===== src/rtl/mem_arbiter_if.sv =====
// Two-requester memory arbiter bus: instruction cache (r0), data cache (r1)
// and the four-bank memory side. The slave modport is the arbiter's view.
interface mem_arbiter_if;
  logic [15:0] r0_addr, r0_data_in, r0_data_out;
  logic        r0_rd, r0_wr, r0_lock, r0_grant, r0_stall, r0_rvalid, r0_err;
  logic [15:0] r1_addr, r1_data_in, r1_data_out;
  logic        r1_rd, r1_wr, r1_lock, r1_grant, r1_stall, r1_rvalid, r1_err;
  logic [15:0] m_addr, m_data_in, m_data_out;
  logic        m_rd, m_wr, m_stall, m_err;

  modport slave (
    input  r0_addr, r0_data_in, r0_rd, r0_wr, r0_lock,
    input  r1_addr, r1_data_in, r1_rd, r1_wr, r1_lock,
    input  m_data_out, m_stall, m_err,
    output r0_grant, r0_stall, r0_data_out, r0_rvalid, r0_err,
    output r1_grant, r1_stall, r1_data_out, r1_rvalid, r1_err,
    output m_addr, m_data_in, m_rd, m_wr
  );

  modport master (
    output r0_addr, r0_data_in, r0_rd, r0_wr, r0_lock,
    output r1_addr, r1_data_in, r1_rd, r1_wr, r1_lock,
    output m_data_out, m_stall, m_err,
    input  r0_grant, r0_stall, r0_data_out, r0_rvalid, r0_err,
    input  r1_grant, r1_stall, r1_data_out, r1_rvalid, r1_err,
    input  m_addr, m_data_in, m_rd, m_wr
  );
endinterface


===== src/rtl/mem_arbiter.sv =====
// Two-port memory arbiter with burst lock and RD_LAT-deep read-return tracking.
// Define MEM_ARB_RR_EN for round-robin tie-break; default is fixed priority to port 1.
module mem_arbiter #(
  parameter int unsigned RD_LAT = 2
) (
  input  logic         clk,
  input  logic         rst,
  mem_arbiter_if.slave bus
);
  localparam logic [1:0] S_IDLE = 2'd0;
  localparam logic [1:0] S_OWN0 = 2'd1;
  localparam logic [1:0] S_OWN1 = 2'd2;

  logic [1:0]        r_state;
  logic [RD_LAT-1:0] r_vld;
  logic [RD_LAT-1:0] r_id;

  logic w_req0, w_req1, w_ill0, w_ill1;
  logic w_win, w_tie_win, w_gnt0, w_gnt1, w_any;
  logic w_rd_g, w_wr_g, w_ill_g, w_lock_g, w_acc, w_rd_acc;
  logic w_busy0, w_busy1, w_rv;
  logic [15:0] w_addr_g, w_din_g;

  assign w_req0 = bus.r0_rd | bus.r0_wr;
  assign w_req1 = bus.r1_rd | bus.r1_wr;
  assign w_ill0 = bus.r0_rd & bus.r0_wr;
  assign w_ill1 = bus.r1_rd & bus.r1_wr;

`ifdef MEM_ARB_RR_EN
  logic r_last;
  assign w_tie_win = ~r_last;
  always_ff @(posedge clk) begin
    if (rst)                    r_last <= 1'b1;
    else if (w_acc && !w_ill_g) r_last <= w_win;
  end
`else
  assign w_tie_win = 1'b1;
`endif

  always_comb begin
    w_win = 1'b0;
    case (r_state)
      S_OWN0:  w_win = 1'b0;
      S_OWN1:  w_win = 1'b1;
      default: w_win = (w_req0 && w_req1) ? w_tie_win : w_req1;
    endcase
  end

  assign w_gnt0   = w_req0 & ~w_win & ~rst;
  assign w_gnt1   = w_req1 &  w_win & ~rst;
  assign w_any    = w_gnt0 | w_gnt1;
  assign w_rd_g   = w_win ? bus.r1_rd      : bus.r0_rd;
  assign w_wr_g   = w_win ? bus.r1_wr      : bus.r0_wr;
  assign w_ill_g  = w_win ? w_ill1         : w_ill0;
  assign w_lock_g = w_win ? bus.r1_lock    : bus.r0_lock;
  assign w_addr_g = w_win ? bus.r1_addr    : bus.r0_addr;
  assign w_din_g  = w_win ? bus.r1_data_in : bus.r0_data_in;
  assign w_acc    = w_any & ~bus.m_stall;
  assign w_rd_acc = w_acc & w_rd_g & ~w_ill_g;

  assign bus.m_addr    = w_any ? w_addr_g : '0;
  assign bus.m_data_in = w_any ? w_din_g  : '0;
  assign bus.m_rd      = w_any & w_rd_g & ~w_ill_g;
  assign bus.m_wr      = w_any & w_wr_g & ~w_ill_g;

  assign bus.r0_grant = w_gnt0;
  assign bus.r1_grant = w_gnt1;
  assign bus.r0_stall = w_req0 & (~w_gnt0 | bus.m_stall) & ~rst;
  assign bus.r1_stall = w_req1 & (~w_gnt1 | bus.m_stall) & ~rst;
  assign bus.r0_err   = w_gnt0 & (bus.m_err | w_ill0);
  assign bus.r1_err   = w_gnt1 & (bus.m_err | w_ill1);

  // The last stage returns its data this cycle, so it no longer pins ownership.
  always_comb begin
    w_busy0 = 1'b0;
    w_busy1 = 1'b0;
    for (int unsigned i = 0; i + 1 < RD_LAT; i++) begin
      if (r_vld[i] && !r_id[i]) w_busy0 = 1'b1;
      if (r_vld[i] &&  r_id[i]) w_busy1 = 1'b1;
    end
    if (w_rd_acc && !w_win) w_busy0 = 1'b1;
    if (w_rd_acc &&  w_win) w_busy1 = 1'b1;
  end

  always_ff @(posedge clk) begin
    if (rst) begin
      r_state <= S_IDLE;
    end else begin
      case (r_state)
        S_IDLE:  if (w_any && w_lock_g && !w_ill_g) r_state <= w_win ? S_OWN1 : S_OWN0;
        S_OWN0:  if (!bus.r0_lock && !w_busy0) r_state <= S_IDLE;
        S_OWN1:  if (!bus.r1_lock && !w_busy1) r_state <= S_IDLE;
        default: r_state <= S_IDLE;
      endcase
    end
  end

  always_ff @(posedge clk) begin
    if (rst) begin
      r_vld <= '0;
      r_id  <= '0;
    end else begin
      r_vld[0] <= w_rd_acc;
      r_id[0]  <= w_win;
      for (int unsigned i = 1; i < RD_LAT; i++) begin
        r_vld[i] <= r_vld[i-1];
        r_id[i]  <= r_id[i-1];
      end
    end
  end

  assign w_rv            = r_vld[RD_LAT-1] & ~rst;
  assign bus.r0_rvalid   = w_rv & ~r_id[RD_LAT-1];
  assign bus.r1_rvalid   = w_rv &  r_id[RD_LAT-1];
  assign bus.r0_data_out = bus.r0_rvalid ? bus.m_data_out : '0;
  assign bus.r1_data_out = bus.r1_rvalid ? bus.m_data_out : '0;
endmodule


===== src/flat_wrapper.sv =====
// flat-port wrapper written by rule: the top's interface ports become plain ports
module mem_arbiter_flat 
#(
  parameter int unsigned RD_LAT = 2
)
  (clk, rst, bus_r0_addr, bus_r0_data_in, bus_r0_rd, bus_r0_wr, bus_r0_lock, bus_r1_addr, bus_r1_data_in, bus_r1_rd, bus_r1_wr, bus_r1_lock, bus_m_data_out, bus_m_stall, bus_m_err, bus_r0_grant, bus_r0_stall, bus_r0_data_out, bus_r0_rvalid, bus_r0_err, bus_r1_grant, bus_r1_stall, bus_r1_data_out, bus_r1_rvalid, bus_r1_err, bus_m_addr, bus_m_data_in, bus_m_rd, bus_m_wr);
  mem_arbiter_if bus_i ();
  input  logic clk;
  input  logic rst;
  input wire logic [$bits(bus_i.r0_addr)-1:0] bus_r0_addr;
  input wire logic [$bits(bus_i.r0_data_in)-1:0] bus_r0_data_in;
  input wire logic [$bits(bus_i.r0_rd)-1:0] bus_r0_rd;
  input wire logic [$bits(bus_i.r0_wr)-1:0] bus_r0_wr;
  input wire logic [$bits(bus_i.r0_lock)-1:0] bus_r0_lock;
  input wire logic [$bits(bus_i.r1_addr)-1:0] bus_r1_addr;
  input wire logic [$bits(bus_i.r1_data_in)-1:0] bus_r1_data_in;
  input wire logic [$bits(bus_i.r1_rd)-1:0] bus_r1_rd;
  input wire logic [$bits(bus_i.r1_wr)-1:0] bus_r1_wr;
  input wire logic [$bits(bus_i.r1_lock)-1:0] bus_r1_lock;
  input wire logic [$bits(bus_i.m_data_out)-1:0] bus_m_data_out;
  input wire logic [$bits(bus_i.m_stall)-1:0] bus_m_stall;
  input wire logic [$bits(bus_i.m_err)-1:0] bus_m_err;
  output wire logic [$bits(bus_i.r0_grant)-1:0] bus_r0_grant;
  output wire logic [$bits(bus_i.r0_stall)-1:0] bus_r0_stall;
  output wire logic [$bits(bus_i.r0_data_out)-1:0] bus_r0_data_out;
  output wire logic [$bits(bus_i.r0_rvalid)-1:0] bus_r0_rvalid;
  output wire logic [$bits(bus_i.r0_err)-1:0] bus_r0_err;
  output wire logic [$bits(bus_i.r1_grant)-1:0] bus_r1_grant;
  output wire logic [$bits(bus_i.r1_stall)-1:0] bus_r1_stall;
  output wire logic [$bits(bus_i.r1_data_out)-1:0] bus_r1_data_out;
  output wire logic [$bits(bus_i.r1_rvalid)-1:0] bus_r1_rvalid;
  output wire logic [$bits(bus_i.r1_err)-1:0] bus_r1_err;
  output wire logic [$bits(bus_i.m_addr)-1:0] bus_m_addr;
  output wire logic [$bits(bus_i.m_data_in)-1:0] bus_m_data_in;
  output wire logic [$bits(bus_i.m_rd)-1:0] bus_m_rd;
  output wire logic [$bits(bus_i.m_wr)-1:0] bus_m_wr;
  assign bus_i.r0_addr = bus_r0_addr;
  assign bus_i.r0_data_in = bus_r0_data_in;
  assign bus_i.r0_rd = bus_r0_rd;
  assign bus_i.r0_wr = bus_r0_wr;
  assign bus_i.r0_lock = bus_r0_lock;
  assign bus_i.r1_addr = bus_r1_addr;
  assign bus_i.r1_data_in = bus_r1_data_in;
  assign bus_i.r1_rd = bus_r1_rd;
  assign bus_i.r1_wr = bus_r1_wr;
  assign bus_i.r1_lock = bus_r1_lock;
  assign bus_i.m_data_out = bus_m_data_out;
  assign bus_i.m_stall = bus_m_stall;
  assign bus_i.m_err = bus_m_err;
  assign bus_r0_grant = bus_i.r0_grant;
  assign bus_r0_stall = bus_i.r0_stall;
  assign bus_r0_data_out = bus_i.r0_data_out;
  assign bus_r0_rvalid = bus_i.r0_rvalid;
  assign bus_r0_err = bus_i.r0_err;
  assign bus_r1_grant = bus_i.r1_grant;
  assign bus_r1_stall = bus_i.r1_stall;
  assign bus_r1_data_out = bus_i.r1_data_out;
  assign bus_r1_rvalid = bus_i.r1_rvalid;
  assign bus_r1_err = bus_i.r1_err;
  assign bus_m_addr = bus_i.m_addr;
  assign bus_m_data_in = bus_i.m_data_in;
  assign bus_m_rd = bus_i.m_rd;
  assign bus_m_wr = bus_i.m_wr;
  mem_arbiter #(.RD_LAT(RD_LAT)) u_core (.clk(clk), .rst(rst), .bus(bus_i));
endmodule

===== config.mk =====
export PLATFORM = asap7
export DESIGN_NAME = mem_arbiter_flat
export DESIGN_NICKNAME = d
export VERILOG_FILES = /design/src/rtl/mem_arbiter_if.sv /design/src/rtl/mem_arbiter.sv /design/src/flat_wrapper.sv
export SDC_FILE = /design/constraint.sdc
export NUM_CORES = 1
export LEC_CHECK = 0
export BUFFER_PORTS_ARGS = -buffer_cell BUFx2_ASAP7_75t_R
export CORE_MARGIN = 1
export CORE_UTILIZATION = 37
export CORNER = BC
export DETAILED_ROUTE_END_ITERATION = 8
export GPL_ROUTABILITY_DRIVEN = 1
export GPL_TIMING_DRIVEN = 0
export PLACE_DENSITY = 0.9
export SLEW_MARGIN = 10
export SYNTH_ARGS = -nofsm -noshare
export SYNTH_HDL_FRONTEND = slang
export SYNTH_SLANG_ARGS = --single-unit
export TNS_END_PERCENT = 50

===== constraint.sdc =====
# times in ps, capacitances in fF
create_clock -name clk -period 270 [get_ports clk]
set_clock_uncertainty 20 [all_clocks]
set_input_delay 40.5 -clock clk [delete_from_list [all_inputs] [get_ports clk]]
set_output_delay 40.5 -clock clk [all_outputs]
set_load 5 [all_outputs]

Word-level counts from Yosys, hierarchy flattened
Index checks and enable logic that the tools add are counted.
- eq/ne operators: 5
- muxes and demuxes: 21
- bitwise operators: 36
- reductions and logical operators: 18
- operators with widths (cell ; count):
    16-bit 2-to-1 mux ; 6
    1-bit bitwise AND ; 22
    1-bit logical AND ; 9
    1-bit 2-to-1 mux ; 9
    2-bit 2-to-1 mux ; 4
    1-bit zero test ; 7
    1-bit NOT ; 7
    1-bit bitwise OR ; 7
    2-bit by 1-bit != test with 1-bit output, second input constant ; 3
    2-bit case mux with 3 select lines ; 1
    3-bit AND reduction ; 1
    2-bit by 1-bit equality test with 1-bit output, second input constant ; 1
    2-bit equality test, second input constant ; 1
    2-bit zero test ; 1
    1-bit case mux with 2 select lines ; 1
- register bits after elaboration: 6
- input port bits: 90
- logic and storage cells: 83

Longest topological paths before layout
Gate-level depths: netlist (run 1).
- depth after elaboration: 17
- depth in mapped cells: 7
- gate-level depth less buffers: 6

Worst setup path before layout (run 1)
OpenSTA, ideal clock, no wires.
- path type: register -> output
- from: register u_core.r_state[0]
- to: output port bus_m_rd
- data arrival time: 176.5 ps
- required time: 209.5 ps
- setup slack: 33.0 ps
- cell stages (with the launch flop): 6
- path buffers: 0
- cells stage by stage: DFFHQNx1 -> INVx2 -> AND2x2 -> AOI221x1 -> OA211x2 -> AND2x2
- word-level cells in the longest chain between the ends: 8
- RTL lines (item ; RTL line ; source):
    from (decl) ; mem_arbiter.sv:14 ; logic [1:0] r_state;
    from (signal assigned) ; mem_arbiter.sv:90 ; S_IDLE: if (w_any && w_lock_g && !w_ill_g) r_state <= w_win ? S_OWN1 : S_OWN0;
    2-bit equality test or 2-bit by 1-bit equality test with 1-bit output (tied branches) ; mem_arbiter.sv:42 ; case (r_state)
    1-bit case mux with 2 select lines (*) ; mem_arbiter.sv:42 ;
    1-bit NOT ; mem_arbiter.sv:49 ; assign w_gnt0 = w_req0 & ~w_win & ~rst;
    1-bit bitwise AND (2 in a row) ; mem_arbiter.sv:49 ;
    1-bit bitwise OR ; mem_arbiter.sv:51 ; assign w_any = w_gnt0 | w_gnt1;
    1-bit bitwise AND ; mem_arbiter.sv:63 ; assign bus.m_rd = w_any & w_rd_g & ~w_ill_g;
    1-bit bitwise AND (*) ; mem_arbiter.sv:63 ;
    to (decl) ; flat_wrapper.sv:35 ; output wire logic [$bits(bus_i.m_rd)-1:0] bus_m_rd;
Every way passes the cells marked *; elsewhere a longest branch is shown, timed or not.

Worst setup path in the final report (run 1)
- from: register u_core.r_state[1]
- to: output port bus_m_data_in[11]
- word-level cells in the longest chain between the ends: 7
- RTL lines (item ; RTL line ; source):
    2-bit equality test or 2-bit by 1-bit equality test with 1-bit output (tied branches) ; mem_arbiter.sv:42 ;
    1-bit case mux with 2 select lines (*) ; mem_arbiter.sv:42 ;
    1-bit NOT ; mem_arbiter.sv:49 ;
    1-bit bitwise AND (2 in a row) ; mem_arbiter.sv:49 ;
    1-bit bitwise OR ; mem_arbiter.sv:51 ;
    16-bit 2-to-1 mux (*) ; mem_arbiter.sv:62 ; assign bus.m_data_in = w_any ? w_din_g : '0;
    to (decl) ; flat_wrapper.sv:34 ; output wire logic [$bits(bus_i.m_data_in)-1:0] bus_m_data_in;
Marked as above.

==> impl_metrics.toml, run 1 <==
[outcome]
outcome = "complete, no violations"

[yosys]
synth.avg_cell_area_um2 = 0.0948
synth_nets = 291
yosys_warnings = 1
synth_seq_area_share = 0.0918
ys_ff_latch = 6
netlist_instances = 201
yosysUniqueCellTypes = 19
synth_area_um2 = 19.1

[detailed_routing]
dr_wl_m3_um = 272
vias = 2372
m4_wirelength_um = 87
postRouteAntennaNets = 0
firstDrtPassIters = 2
drt_iter0_markers = 27
vias_per_cell = 5.58
drt-m2-wl_um = 207
wl_um = 647
drc = 0
routedWlPerCell_um = 1.52

[finish]
fin_nets = 465
nFillCells = 302
multi_input_area_um2 = 16.0
area_growth_pct = 75.4
final_common_cell = "BUFx2"
final_cell_mix = "BUFx2, AND2x2, AO21x1"
diodes = 0
fin_area_um2 = 33.4
drive_gt1_frac = 0.815
layout.area.seq_um2 = 1.76
finalNonFillerCells = 425

[global_route]
grt_pass1_wl_mm = 1.02
track_usage = 0.0908
grt_overflow = 0
grt_pass1_vias = 2358
grt_start_max_net_pins = 11

[placement]
dp_hpwl_um = 573
place_ws_ps = 5.52
numPortBuffers = 163
gp_congestion = 0.532
place_inst = 416
place_area_um2 = 32.5

[critical_path]
required_ps = 210
crit_path_end_kind = "output pin"
critPathMaxFanout = 10
critPathLaunchType = "flip-flop"
crit_arrival_ps = 203
crit_type = "flip-flop to output pin"

[pwr]
p_leak_uw = 0.0243
peakVddDrop_v = 0.00179
power_uw = 243
power_density_nw_per_um2 = 7270

[die]
pin_count = 164
dieWidth_um = 9.18
die-height_um = 9.18
start_util = 0.381
num_rows = 26
dieArea_um2 = 84.2
core_um2 = 50.0

[timing]
layout_min_cycle_time_ps = 263
tightest_slew_ps = 37.0
hold_violations = 0
maxSlewViolCount = 0
relSlewSlack = 0.884
min_period_over_period = 0.976
rsz0062_at_grt = "true"
setup_viol = 0
max_freq_mhz = 3800
fin_ws_ps = 6.61

[cts]
cts.sinks = 6
clock_path_buffers = 2
postCtsHoldBufs = 0
ctsHtreeMaxLevel = 1
cts_buffers = 3
cts_root_buffer = "BUFx2"
clock_latency_ps = 26
clk_pin_slew_ps = 9
cts_tree = "done"

[flow_run]
maxCapViolCount = 0

[worst_hold_path]
hp-class = "input pin to flip-flop"
final timing paths:
path | from | to | slack, ps | cells after the start
worst max-delay path | u_core.r_state[1] | bus_m_data_in[11] | 7 | 8
worst min-delay path | rst | u_core.r_vld[1] | 5 | 2
worst max register to register | u_core.r_state[0] | u_core.r_state[1] | 49 | 7
worst min register to register | u_core.r_vld[0] | u_core.r_vld[1] | 20 | 1
Yosys cell counts:
library cell,count,area (um2)
NOR2x1,5,0.437
OA211x2,4,0.467
OA21x2,4,0.408
AOI211x1,1,0.175
AND5x1,3,0.350
NAND2x1,4,0.350
INVx1,6,0.262
BUFx2,12,0.875
DFFHQNx1,6,1.75
AO21x1,37,3.24
MAJx2,3,0.394
AOI221x1,1,0.204
AO22x1,2,0.262
AND2x2,103,9.01
OR2x2,2,0.175
AND3x1,4,0.350
INVx2,2,0.117
OR3x1,1,0.0875
BUFx6f,1,0.146
area by class of cell:
class / count / share of cell area
plain buffers: 13 / 0.0349
clock buffers: 3 / 0.00654
inverters: 8 / 0.0118
multi-input cells: 175 / 0.480
flip-flops and latches: 6 / 0.0528
well taps: 52 / 0.0454
repair buffers: 168 / 0.369
per-layer routing:
| layer | vias to the layer above | part of all wire | GRT usage |
|---|---|---|---|
| M7 | - | 0 | 0 |
| M6 | 0 | 0 | 0 |
| M5 | 0 | 0.12 | 0.0726 |
| M4 | 98 | 0.13 | 0.0517 |
| M3 | 198 | 0.42 | 0.167 |
| M2 | 1073 | 0.32 | 0.158 |
| M1 | 1003 | - | - |
kinds of logic after synthesis:
family / synth area share
simple gates: 0.565
fa+ha+maj: 0.0207
compound gates: 0.249
flops: 0.0918
buf+inv: 0.0735
power breakdown:
part | leakage, uW | switching, uW | internal, uW
Clock | 0.000130 | 11.7 | 14.7
Combinational | 0.0231 | 84.9 | 93.6
Sequential | 0.00102 | 1.53 | 36.3
Total | 0.0243 | 98.1 | 145
registers in the layout (all words and copies together), names as in the netlist:
signal and cells:
u_core.r_id 2, u_core.r_state 2, u_core.r_vld 2
worst max-delay path: stages (launching register included):
cell and delay, ps:
DFFHQNx1 37, BUFx6f 18, INVx2 10, AO21x1 15, AOI221x1 17, BUFx3 23, BUFx3 19, AND2x2 17
BUFx2 19
repair_timing:
action,in CTS,in global routing
setup endpoints to repair,32,30
setup buffers,3,2
gates cloned,0,1
gates resized for setup,2,8
pin swaps,1,1
stage by stage:
step           hold slack, ps  setup TNS, ps   util
6_report                 5.19              0  0.668
3_3_place_gp             20.1              0  0.649
2_1_floorplan            15.7              0      -
3_5_place_dp             20.3              0  0.649
5_1_grt                  5.67         -0.205  0.668
4_1_cts                  5.00              0  0.659
No activity file was read; power rests on OpenSTA's default activity.
==> run 2: changes to the inputs <==
BUFFER_PORTS_ARGS = not set   (was -buffer_cell BUFx2_ASAP7_75t_R)
CORE_UTILIZATION = 63   (was 37)
DONT_BUFFER_PORTS = 1   (was not set)
PLACE_DENSITY = 0.88   (was 0.9)
==> impl_metrics.toml, run 2 (synthesis results as in run 1) <==
[outcome]
outcome = "complete, no violations"

[pwr]
peakVddDrop_v = 0.00390
power_density_nw_per_um2 = 9000
p_leak_uw = 0.0158

[critical_path]
required_ps = 210
worstPathCellList = "INVx2 -> AND2x2 -> AOI221x1 -> BUFx3 -> BUFx2 -> AND2x2"
r2r_slack_ps = 48
rr_worst_depth = 7
critPathMaxFanout = 10
cp_common_cell = "AND2x2"
crit_path_end_kind = "output pin"
r2r_end = "u_core.r_state[1]"
critPathLaunchType = "flip-flop"
r2r_start = "u_core.r_state[0]"
crit_slowest_cell = "DFFHQNx2"
crit_type = "flip-flop to output pin"
crit_arrival_ps = 201
cpPeakStageDelay_ps = 48

[timing]
layout_min_cycle_time_ps = 262
relSlewSlack = 0.816
min_period_over_period = 0.970
fin_tns_setup_ps = 0
maxSlewViolCount = 0
tightest_slew_ps = 58.8
max_freq_mhz = 3820
rsz0062_at_grt = "false"
setup_viol = 0
hold_violations = 0

[detailed_routing]
drt-m2-wl_um = 153
firstDrtPassIters = 2
drc = 0
drt_iter0_markers = 22
m4_wirelength_um = 101
wl_um = 530
postRouteAntennaNets = 0
dr_wl_m3_um = 203
vias_per_cell = 7.20
routedWlPerCell_um = 2.12
vias = 1800

[die]
pin_count = 164
dieArea_um2 = 56.2
dieWidth_um = 7.50
num_rows = 20
core_um2 = 29.5
start_util = 0.647
die-height_um = 7.50

[finish]
fin_nets = 302
final_common_cell = "AND2x2"
area_growth_pct = 10.0
reg.largest.list = "u_core.r_id x2, u_core.r_state x2, u_core.r_vld x2"
drive_gt1_frac = 0.671
fin_area_um2 = 21.0
final_cell_mix = "AND2x2, AO21x1, BUFx2"
finalNonFillerCells = 250
diodes = 0

[cts]
cts_buffers = 3
cts_root_buffer = "BUFx2"
clock_latency_ps = 26
clock_path_buffers = 2
cts_tree = "done"
cts.sinks = 6
ctsHtreeMaxLevel = 1
clk_pin_slew_ps = 9

[global_route]
grt_overflow = 0
grt_start_max_net_pins = 11
track_usage = 0.106
grt_pass1_wl_um = 800
grt_pass1_vias = 1725

[worst_hold_path]
whs_path_depth = 2
hp-class = "input pin to flip-flop"
hold_start = "rst"
hold_end = "u_core.r_id[1]"

[placement]
numPortBuffers = 0
gp_congestion = 0.520
place_area_um2 = 20.2
dp_hpwl_um = 469
place_inst = 241

[flow_run]
maxCapViolCount = 0
[run 2: layout make-up]
type                            count  area, um2
Tap cell                           40       1.17
Sequential cell                     6       1.76
Fill cell                         164       8.49
Clock buffer                        3      0.219
Buffer                             13       1.02
Inverter                            8      0.379
Multi-Input combinational cell    174       15.9
Timing Repair Buffer                6      0.510
[run 2: worst max-delay path by stage]
stage / startpoint / endpoint / slack, ps / cells past startpoint
detailed placement: u_core.r_state[0] / bus_m_rd / 16 / 5
global route: u_core.r_state[0] / bus_m_data_in[11] / 1 / 6
floorplan: u_core.r_state[0] / bus_m_rd / 33 / 5
CTS: u_core.r_state[0] / bus_m_addr[11] / 4 / 6
global placement: u_core.r_state[0] / bus_m_rd / 16 / 5
finish: u_core.r_state[0] / bus_m_addr[11] / 8 / 6
[run 2: through the flow]
stage	util	worst slack, ps	power [uW]	hold WS (ps)
2_1_floorplan	-	33.0	154	15.7
3_3_place_gp	0.687	16.0	160	16.1
3_5_place_dp	0.687	16.0	160	16.2
4_1_cts	0.706	3.80	189	1.12
5_1_grt	0.712	1.17	194	1.49
6_report	0.712	8.23	189	1.08
[run 2: repair_timing]
item                                    in CTS  in global routing
setup buffers                                3                  2
hold buffers                                 1                  0
cloned                                       0                  0
endpoints found under the setup margin       2                 26
resized for setup                            1                  0
hold endpoints to repair                     2                  0
pin swaps                                    1                  0
[run 2: routing by layer]
layer  vias to the layer above  part of all wire  track usage
M7                           -                 0            0
M6                           0                 0            0
M5                           0              0.14       0.0748
M4                          83              0.19       0.0761
M3                         225              0.38        0.177
M2                         817              0.29        0.205
M1                         675                 -            -
[run 2: power by group]
part | total [uW] | switching (uW) | internal [uW] | leakage, uW
sequential | 37.9 | 1.56 | 36.3 | 0.00102
clock | 26.5 | 11.8 | 14.7 | 0.000130
combinational | 124 | 69.3 | 55.1 | 0.0147
[run 2: worst max-delay path, delay by kind of cell, from the launching register on]
family / cells / cell delay (ps)
flops: 1 / 48
compound gates: 1 / 23
buf+inv: 3 / 56
simple gates: 2 / 46
==> run 3: changes to the inputs <==
REMOVE_ABC_BUFFERS = 1   (was not set)
==> impl_metrics.toml, run 3 (synthesis results as in run 1) <==
[timing]
rsz0062_at_grt = "false"
relSlewSlack = 0.685
max_freq_mhz = 3790
maxSlewViolCount = 0
tightest_slew_ps = 101
setup_viol = 0
fin_tns_setup_ps = 0
hold_violations = 0
min_period_over_period = 0.978
layout_min_cycle_time_ps = 264

[finish]
nFillCells = 163
fin_nets = 289
drive_gt1_frac = 0.650
fin_area_um2 = 20.2
layout.area.seq_um2 = 1.78
finalNonFillerCells = 237
area_growth_pct = 6.04
final_common_cell = "AND2x2"
final_util = 0.686
multi_input_area_um2 = 16.3
diodes = 0
final_cell_mix = "AND2x2, AO21x1, INVx1"
reg.largest.list = "u_core.r_id x2, u_core.r_state x2, u_core.r_vld x2"

[pwr]
peakVddDrop_v = 0.00372
power_uw = 187
power_density_nw_per_um2 = 9240
p_leak_uw = 0.0150

[detailed_routing]
drt_iter0_markers = 41
vias_per_cell = 7.16
drc = 0
firstDrtPassIters = 2
postRouteAntennaNets = 0
routedWlPerCell_um = 2.29
wl_um = 542
vias = 1698

[cts]
clk_pin_slew_ps = 10
clock_latency_ps = 27
clock_path_buffers = 2
ctsHtreeMaxLevel = 1
cts_root_buffer = "BUFx2"
cts.sinks = 6
cts_tree = "done"
cts_buffers = 3

[die]
num_rows = 20
core_um2 = 29.5
start_util = 0.647
dieWidth_um = 7.50
dieArea_um2 = 56.2
die-height_um = 7.50
pin_count = 164

[global_route]
grt_pass1_vias = 1778
grt_overflow = 0
grt_start_max_net_pins = 35
track_usage = 0.108
grt_pass1_wl_um = 812

[worst_hold_path]
hp-class = "input pin to flip-flop"

[placement]
gp_congestion = 0.558
dp_hpwl_um = 451
place_area_um2 = 19.2
place_inst = 228
numPortBuffers = 0

[critical_path]
critPathMaxFanout = 19
required_ps = 210
crit_path_end_kind = "output pin"
crit_arrival_ps = 204
crit_type = "flip-flop to output pin"
critPathLaunchType = "flip-flop"

[outcome]
outcome = "complete, no violations"

[flow_run]
maxCapViolCount = 0
-- run 3: cell count changes in the layout (fill, tap and decap cells not counted) --
cell / delta
BUFx2: -12
BUFx3: -3
MAJx3: +2
AOI221x1: +1
DFFHQNx1: -1
DFFHQNx2: +1
MAJx2: -1
-- run 3: worst max-delay path, cell delays in order, from the launching register on --
cell      delay (ps)
DFFHQNx2          52
INVx2             18
MAJx3             34
NAND2x1           10
OA211x2           34
AND2x2            25
-- run 3: layer usage --
metal	global-route usage	vias to the layer above	wire [um]
M5	0.0607	0	60
M6	0	0	0
M3	0.195	211	210
M2	0.174	758	141
M1	-	655	-
M7	0	-	0
M4	0.112	74	129
-- run 3: per-stage QoR --
| step | hold slack, ps | setup slack [ps] |
|---|---|---|
| global placement | 16.4 | -87.1 |
| CTS | 0.839 | 0.670 |
| finish | 1.30 | 5.81 |
| floorplan | 15.7 | -61.5 |
| detailed placement | 16.2 | -89.7 |
| global route | 1.30 | 0.564 |
-- run 3: timing repair --
action	CTS	global route
hold buffers	1	0
gates cloned	2	0
setup buffers	3	0
setup endpoints to repair	38	35
pin swaps	1	2
hold endpoints to repair	2	0
gates resized for setup	1	3
-- run 3: layout make-up --
cell class | instances | area share
clock buffers | 3 | 0.0108
well taps | 40 | 0.0577
repair buffers | 4 | 0.0195
multi-input cells | 176 | 0.805
inverters | 8 | 0.0188
flip-flops and latches | 6 | 0.0880
-- run 3: worst paths after layout --
check / start / end / slack (ps) / cells after the start
setup / recovery: u_core.r_state[0] / bus_m_rd / 6 / 5
hold / removal: rst / u_core.r_vld[1] / 1 / 2
setup reg to reg: u_core.r_state[1] / u_core.r_state[0] / 35 / 6
hold reg to reg: u_core.r_vld[0] / u_core.r_vld[1] / 20 / 1
-- run 3: power by group --
part | leakage [uW] | internal, uW | switching (uW)
logic | 0.0138 | 51.4 | 68.0
clock network | 0.000130 | 14.8 | 13.0
registers | 0.00106 | 36.4 | 3.09
total | 0.0150 | 103 | 84.1
